<file path="src/rtl/counter_pkg.sv">
// counter_pkg: definitions shared by the sweep controller, the up/down
// counter and their benches.
//   WIDTH_DEF / REP_W_DEF : default data / repeat-count widths
//   CNT_UP / CNT_DOWN     : counter direction encoding on updown
//   sweep_state_t         : sweep controller state encoding
package counter_pkg;

  localparam int WIDTH_DEF = 8;
  localparam int REP_W_DEF = 4;

  localparam logic CNT_UP   = 1'b0;
  localparam logic CNT_DOWN = 1'b1;

  typedef enum logic [2:0] {
    IDLE   = 3'd0,
    LOAD   = 3'd1,
    UP     = 3'd2,
    DOWN   = 3'd3,
    FINISH = 3'd4
  } sweep_state_t;

endpackage

</file>
<file path="src/rtl/counter_sweep_ctrl.sv">
// counter_sweep_ctrl: drives an up/down counter through a lo->hi->lo
// triangle sweep, repeated reps times, then pulses done for one cycle.
//   i_clk, i_rst_sync        : clock, synchronous active-high reset
//   i_start / i_stop         : start a run (IDLE only) / abort a run
//   i_lim_lo/i_lim_hi/i_reps : sweep limits and repeat count, latched on start
//   i_cnt_value              : counter value feedback
//   o_cnt_load/o_cnt_value_in/o_cnt_enable/o_cnt_updown : counter controls
//   o_busy, o_done, o_err    : status (err is sticky for a rejected start)
//   o_sweeps_done            : completed sweeps in the current run
//
// state  | meaning
// IDLE   | waiting for start, counter controls idle
// LOAD   | counter loads the latched lo
// UP     | counting up until the counter reaches hi
// DOWN   | counting down until the counter reaches lo, then count a sweep
// FINISH | one-cycle done pulse, counter holds lo
module counter_sweep_ctrl
  import counter_pkg::*;
#(
  parameter int WIDTH = WIDTH_DEF,
  parameter int REP_W = REP_W_DEF
) (
  input  logic             i_clk,
  input  logic             i_rst_sync,
  input  logic             i_start,
  input  logic             i_stop,
  input  logic [WIDTH-1:0] i_lim_lo,
  input  logic [WIDTH-1:0] i_lim_hi,
  input  logic [REP_W-1:0] i_reps,
  input  logic [WIDTH-1:0] i_cnt_value,
  output logic             o_cnt_load,
  output logic [WIDTH-1:0] o_cnt_value_in,
  output logic             o_cnt_enable,
  output logic             o_cnt_updown,
  output logic             o_busy,
  output logic             o_done,
  output logic             o_err,
  output logic [REP_W-1:0] o_sweeps_done
);

  sweep_state_t     r_state;
  sweep_state_t     w_state_nxt;
  logic [WIDTH-1:0] r_lo;
  logic [WIDTH-1:0] r_hi;
  logic [REP_W-1:0] r_reps;
  logic [REP_W-1:0] r_sweeps;
  logic             r_err;

  logic             w_start_ok;
  logic             w_accept;
  logic             w_reject;
  logic             w_sweep_inc;
  logic [WIDTH-1:0] w_hi_m1;
  logic [WIDTH-1:0] w_lo_p1;
  logic [REP_W-1:0] w_sweeps_p1;

  assign w_start_ok  = (i_lim_hi > i_lim_lo) && (i_reps != '0);
  assign w_hi_m1     = r_hi - WIDTH'(1);
  assign w_lo_p1     = r_lo + WIDTH'(1);
  assign w_sweeps_p1 = r_sweeps + REP_W'(1);

  always_ff @(posedge i_clk) begin
    if (i_rst_sync) begin
      r_state  <= IDLE;
      r_lo     <= '0;
      r_hi     <= '0;
      r_reps   <= '0;
      r_sweeps <= '0;
      r_err    <= 1'b0;
    end else begin
      r_state <= w_state_nxt;
      if (w_accept) begin
        r_lo     <= i_lim_lo;
        r_hi     <= i_lim_hi;
        r_reps   <= i_reps;
        r_sweeps <= '0;
        r_err    <= 1'b0;
      end else if (w_reject) begin
        r_err <= 1'b1;
      end
      if (w_sweep_inc) r_sweeps <= w_sweeps_p1;
    end
  end

  // The turn-around compares look one step ahead (hi-1, lo+1) so the counter
  // lands on hi / lo on the same edge that the state changes direction.
  always_comb begin
    w_state_nxt = r_state;
    w_accept    = 1'b0;
    w_reject    = 1'b0;
    w_sweep_inc = 1'b0;
    case (r_state)
      IDLE: begin
        if (i_start && !i_stop) begin
          if (w_start_ok) begin
            w_accept    = 1'b1;
            w_state_nxt = LOAD;
          end else begin
            w_reject = 1'b1;
          end
        end
      end
      LOAD:   w_state_nxt = UP;
      UP: begin
        if (i_cnt_value == w_hi_m1) w_state_nxt = DOWN;
      end
      DOWN: begin
        if (i_cnt_value == w_lo_p1) begin
          w_sweep_inc = 1'b1;
          w_state_nxt = (w_sweeps_p1 == r_reps) ? FINISH : UP;
        end
      end
      FINISH: w_state_nxt = IDLE;
      default: w_state_nxt = IDLE;
    endcase
    // Abort wins over everything; an aborted turn is not counted as a sweep.
    if (i_stop && (r_state != IDLE)) begin
      w_state_nxt = IDLE;
      w_sweep_inc = 1'b0;
    end
  end

  always_comb begin
    o_cnt_load   = 1'b0;
    o_cnt_enable = 1'b0;
    o_cnt_updown = CNT_UP;
    o_busy       = 1'b0;
    o_done       = 1'b0;
    case (r_state)
      LOAD: begin
        o_cnt_load   = 1'b1;
        o_cnt_enable = 1'b1;
        o_busy       = 1'b1;
      end
      UP: begin
        o_cnt_enable = 1'b1;
        o_busy       = 1'b1;
      end
      DOWN: begin
        o_cnt_enable = 1'b1;
        o_cnt_updown = CNT_DOWN;
        o_busy       = 1'b1;
      end
      FINISH:  o_done = 1'b1;
      default: ;
    endcase
  end

  assign o_cnt_value_in = r_lo;
  assign o_err          = r_err;
  assign o_sweeps_done  = r_sweeps;

endmodule

</file>
<file path="config.mk">
export PLATFORM = ihp-sg13g2
export DESIGN_NAME = counter_sweep_ctrl
export DESIGN_NICKNAME = d
export VERILOG_FILES = /design/src/rtl/counter_pkg.sv /design/src/rtl/counter_sweep_ctrl.sv
export SDC_FILE = /design/constraint.sdc
export NUM_CORES = 1
export LEC_CHECK = 0
export BUFFER_PORTS_ARGS = -buffer_cell sg13g2_buf_2
export CAP_MARGIN = 20
export CORE_AREA = 25 25 116 119
export DETAILED_ROUTE_END_ITERATION = 12
export DIE_AREA = 0 0 141 144
export GPL_ROUTABILITY_DRIVEN = 0
export PLACE_DENSITY = 0.8
export SLEW_MARGIN = 25
export SYNTH_ARGS = -nofsm -noshare
export SYNTH_HDL_FRONTEND = slang
export SYNTH_SLANG_ARGS = --single-unit
</file>
<file path="constraint.sdc">
create_clock -name i_clk -period 1.6 [get_ports i_clk]
set_clock_uncertainty 0.15 [all_clocks]
set_input_delay 0.4 -clock i_clk [delete_from_list [all_inputs] [get_ports i_clk]]
set_output_delay 0.4 -clock i_clk [all_outputs]
set_load 0.05 [all_outputs]
</file>
# After elaboration in Yosys (flattened, before gate mapping)
# Index checks and enable logic that the tools add are counted.
# Widths: inputs -> output; s select.
# totals
ff_bits,28
out_inout_bits,18
elab_cells,54
# op_classes
addsub,3
magnitude_cmp,1
eq_ne,11
n_mux,21
reduce_logical,12
# ops
operator,n
$eq 8x8->1,2
$mux 3,5
$mux 1,13
$pmux 3 s4,1
$add 8x1->8 const B,1
$gt 8x8->1,1
$mux 4,2
$ne 2x2->1 const B,4
$sub 8x1->8 const B,1
$eq 3x2->1 const B,2
$add 4x1->4 const B,1
$eq 4x4->1,1
$reduce_and 4->1,1
$reduce_bool 4->1,1
$reduce_or 2->1,2
$eq 3x1->1 const B,1
$eq 3x3->1 const B,1
$logic_and 1x1->1,3
$logic_not 3->1,1
$reduce_bool 3->1,1
$reduce_or 3->1,1
$reduce_bool 2->1,1
$logic_not 1->1,1

# Depth between registers and ports, before layout
# logic_depth
depth_word,7
ltp_mapped,8

# Worst setup path after synthesis
# No wires, ideal clock.
# synth_timing
path_kind,register -> register
start,register r_lo[1] (netlist: o_cnt_value_in[1])
end,register r_state[2]
setup_ns,0.135
arrival_ns,1.257
setup_slack_ns,0.058
stages_incl_launch_ff,7
n_path_buf,0
period_less_slack_ns,1.542
path_cell_list,dfrbpq_1 > and4_2 > and3_1 > a22oi_1 > or4_1 > and2_1 > nor4_2
# synth_between
elab_chain_cells,4
# synth_rtl
element,line_no,text
from (decl),counter_sweep_ctrl.sv:43,logic [WIDTH-1:0] r_lo;
from (signal assigned),counter_sweep_ctrl.sv:73,r_lo <= i_lim_lo;
$add 8x1->8,counter_sweep_ctrl.sv:59,assign w_lo_p1 = r_lo + WIDTH'(1);
$eq 8x8->1,counter_sweep_ctrl.sv:108,if (i_cnt_value == w_lo_p1) begin
$ne 2x2->1 (no line),--,
$reduce_and 4->1 (no line),--,
to (signal assigned),counter_sweep_ctrl.sv:71,r_state <= w_state_nxt;
to (decl),counter_sweep_ctrl.sv:41,sweep_state_t r_state;
# No other way between the ends.
# A chain may end at the register's enable or synchronous reset.

# Final worst setup path
# layout_timing
start,input i_lim_lo[4]
end,register r_reps[1]
# layout_between
elab_chain_cells,5
# layout_rtl
element,line_no,text
from (decl),counter_sweep_ctrl.sv:27,"input logic [WIDTH-1:0] i_lim_lo,"
$gt 8x8->1,counter_sweep_ctrl.sv:57,assign w_start_ok = (i_lim_hi > i_lim_lo) && (i_reps != '0);
$logic_and 1x1->1,counter_sweep_ctrl.sv:57,
$mux 1,counter_sweep_ctrl.sv:95,if (w_start_ok) begin
$mux 1,counter_sweep_ctrl.sv:94,if (i_start && !i_stop) begin
$mux 1,counter_sweep_ctrl.sv:92,case (r_state)
to (signal assigned),counter_sweep_ctrl.sv:75,r_reps <= i_reps;
to (decl),counter_sweep_ctrl.sv:45,logic [REP_W-1:0] r_reps;
# No other way between the ends.

==> results.md <==
* DRT antenna net count at 0
* Status: finished, final reports clean
* RSZ-0062 raised after global routing: true
* Well Taps at 0
* Type of the most critical hold path: flop to flop
* GR Util All Layers at 0.06037
* Filler-free cell count of the finished design at 416
* Final Instance Area at 0.005160 mm^2
* Vias at 2366
* Cell family with most CP delay: buffers and inverters
* Metal2 wire length at roughly 5000 um
* Max VDD drop at 3117 uV
* Max Cap Violations at 0
* Worst-path fanout max at 8
* Avg WL per Cell at 21.99 um
* Die height at 144 um
* Fin crit period at ~1.5 ns
* CP max-delay cell: and2_1
* Crit path required time at ~1.5 ns
* CP max stage delay at 0.14 ns
* Clock power share at 0.160
* Core Rows at 24
* Net Sw Frac at 0.2242
* Core area at 0.008187 mm^2
* Slew at the pin closest to its max-slew limit at 0.2892 ns
* CTS Buffer Depth at 2
* Fin worst setup slack at 0.08476 ns
* Total power draw at 1.614 mW
* Commonest non-fill, non-tap cell in the layout: buf_2
* Critical path class: input port to flop
* Metal3 wire len at 3977 um
* CTS Buf Count at 5
* Worst hold margin at 0.1720 ns
* Antenna violations before repair at 0
* Tcrit/Tclk final at 0.9470
* Most frequent cells in the layout: buf_2 (59), buf_1 (54), o21ai_1 (29), nand3_1 (29)
* Yosys warns at 1
* Skew-Pair Late Insertion Delay at roughly 0.19 ns
* Total congestion overflow at 0
* Setup crit start kind: input port
* Crit path cell chain: buf_2, xor2_1, nor4_2, buf_1, a21oi_2, and2_1, buf_1, buf_2, nand3_1, a21oi_1
* Cells after synthesis at 280
* Seq pwr share at 0.614
* CTS tree: done
* Pre-CTS WS at -0.1039 ns
* Via-to-Cell Ratio at 5.688
* Internal Pwr Total at 1.252 mW
* DRC at 0
* Post-Syn Area at 0.003992 mm^2
* Die ar. at slightly above 0.02 mm^2
* Yosys cell types at 33
* R2r setup slk at 0.10 ns
* Nets at 450
* Post-Route WL at 9146 um
* Final Max Tran Viols at 0
* Relative slew slack at 0.8847
* Final Hold Fails at 0
* Crit path buffers/inverters at 4
* Die X-Extent at 141 um
* Crit. End Element: flop
* Synth Register Bits at 28
* DP Area at around 0.0051 mm^2
* Buffers on Ports at 49
* # IOs at 50
* Pwr dens at roughly 310 mW/mm^2
* Layout Area Growth over Synthesis at 29.27%
* Largest net degree at the start of global routing at 9
* First-pass GRT wire length at 14330 um
* H-tree levels at 2
* DRT iter0 DRCs at ~190
* Critical path arrival at 1.43 ns
* Num Clock Sinks at 28
* Clock transition at the registers of the reported paths at approximately 0.050 ns
* Max-fanout violation count at 0
* Post-synthesis sequential area ratio at 0.3436
* Share of layout cells above drive strength 1 at 0.1875
* P_sw at 0.3618 mW
* LEAKAGE at approximately 210 nW
* Gate power share at 0.226
* Final setup viols at 0
* Initial Util at 0.4876
* Total negative slack at 0 ns
* Ant diodes at 0
* Metal4 wire len at about 210 um
* Vias in the first global route at 2352
* Root buffer cell: buf_4
* Core Util, Final at 0.6303
* Hpwl dp at 7795 um
* FMAX at 0.6600 GHz
* Post-synthesis area per instance at 14.26 um^2
* Post-Place Cells at ~410
* TritonRoute pass-1 iters at 4
[synth_stat cells, drive strengths merged]
cell,number,area [um^2]
or4,4,58.06
nand3,29,263.1
o21ai,29,263.1
nor2,15,108.9
buf,16,177.8
xor2,8,116.1
nand2,8,58.06
nand2b,18,163.3
dfrbpq,28,1372
inv,8,43.55
nor2b,17,154.2
tiehi,1,7.258
mux2,5,90.72
xnor2,13,188.7
nor4,5,87.09
nor3,12,116.1
a21oi,25,232.2
or3,2,25.40
and4,3,45.36
a21o,3,38.10
nand3b,2,25.40
and2,6,54.43
a22oi,4,43.39
a221oi,12,174.2
or2,1,9.072
and3,6,76.20
[cell type report]
class,count,area (um^2)
Inverter,8,43.55
Fill cell,467,3026
Tie cell,28,203.2
Timing Repair Buffer,120,1074
Clock buffer,5,72.58
Multi-Input combinational cell,227,2395
Sequential cell,28,1372
[repair_timing]
item	in CTS	in global routing
setup buffers	0	0
gates resized for setup	0	1
setup endpoints to repair	0	3
hold buffers	0	0
[cells by family (layout without fill, tap and decap cells)]
logic type | after synthesis | count (layout) | synth area share
AOI/OAI and AO/OA | 73 | 73 | 0.1882
DFF | 28 | 28 | 0.3436
and+or+nand+nor | 128 | 128 | 0.3118
xor gates and xnor gates | 21 | 21 | 0.07637
muxes | 5 | 5 | 0.02273
buffers and inverters | 24 | 133 | 0.05546
other | 1 | 28 | 0.001818
[registers in the layout, summed over array words and instances (netlist names)]
| signal | count |
|---|---|
| r_state | 3 |
| r_reps | 4 |
| o_sweeps_done | 4 |
| o_err | 1 |
| o_cnt_value_in | 8 |
| r_hi | 8 |
[power groups by stage]
stage	clock network, mW	logic [mW]	registers (mW)
floorplan	0	0.195	1.02
detailed placement	0	0.359	1.00
finish	0.259	0.364	0.990
CTS	0.264	0.361	0.990
global placement	0	0.351	1.00
global route	0.293	0.396	0.991
[metal layers]
metal,GRT usage,part of all wire
Metal3,0.09198,0.43
Metal5,0,0.0019
Metal4,0,0.023
Metal2,0.1559,0.54
[final timing paths]
kind                            depth (start not counted)          to   startpoint
worst max-delay path                                   10   r_reps[1]  i_lim_lo[4]
worst min register to register                          2       o_err        o_err
worst min-delay path                                    2       o_err        o_err
worst max register to register                          7  r_state[1]      r_hi[0]
[worst register-to-register path, delay by kind of cell (launching register included)]
kind                      cells  stage delay, ns
AOI/OAI and AO/OA             3            0.40
xor gates and xnor gates      1            0.11
buffers and inverters         1            0.11
DFF                           1            0.24
and+or+nand+nor               2            0.35
Note: power is estimated with default switching activity, not from simulation.
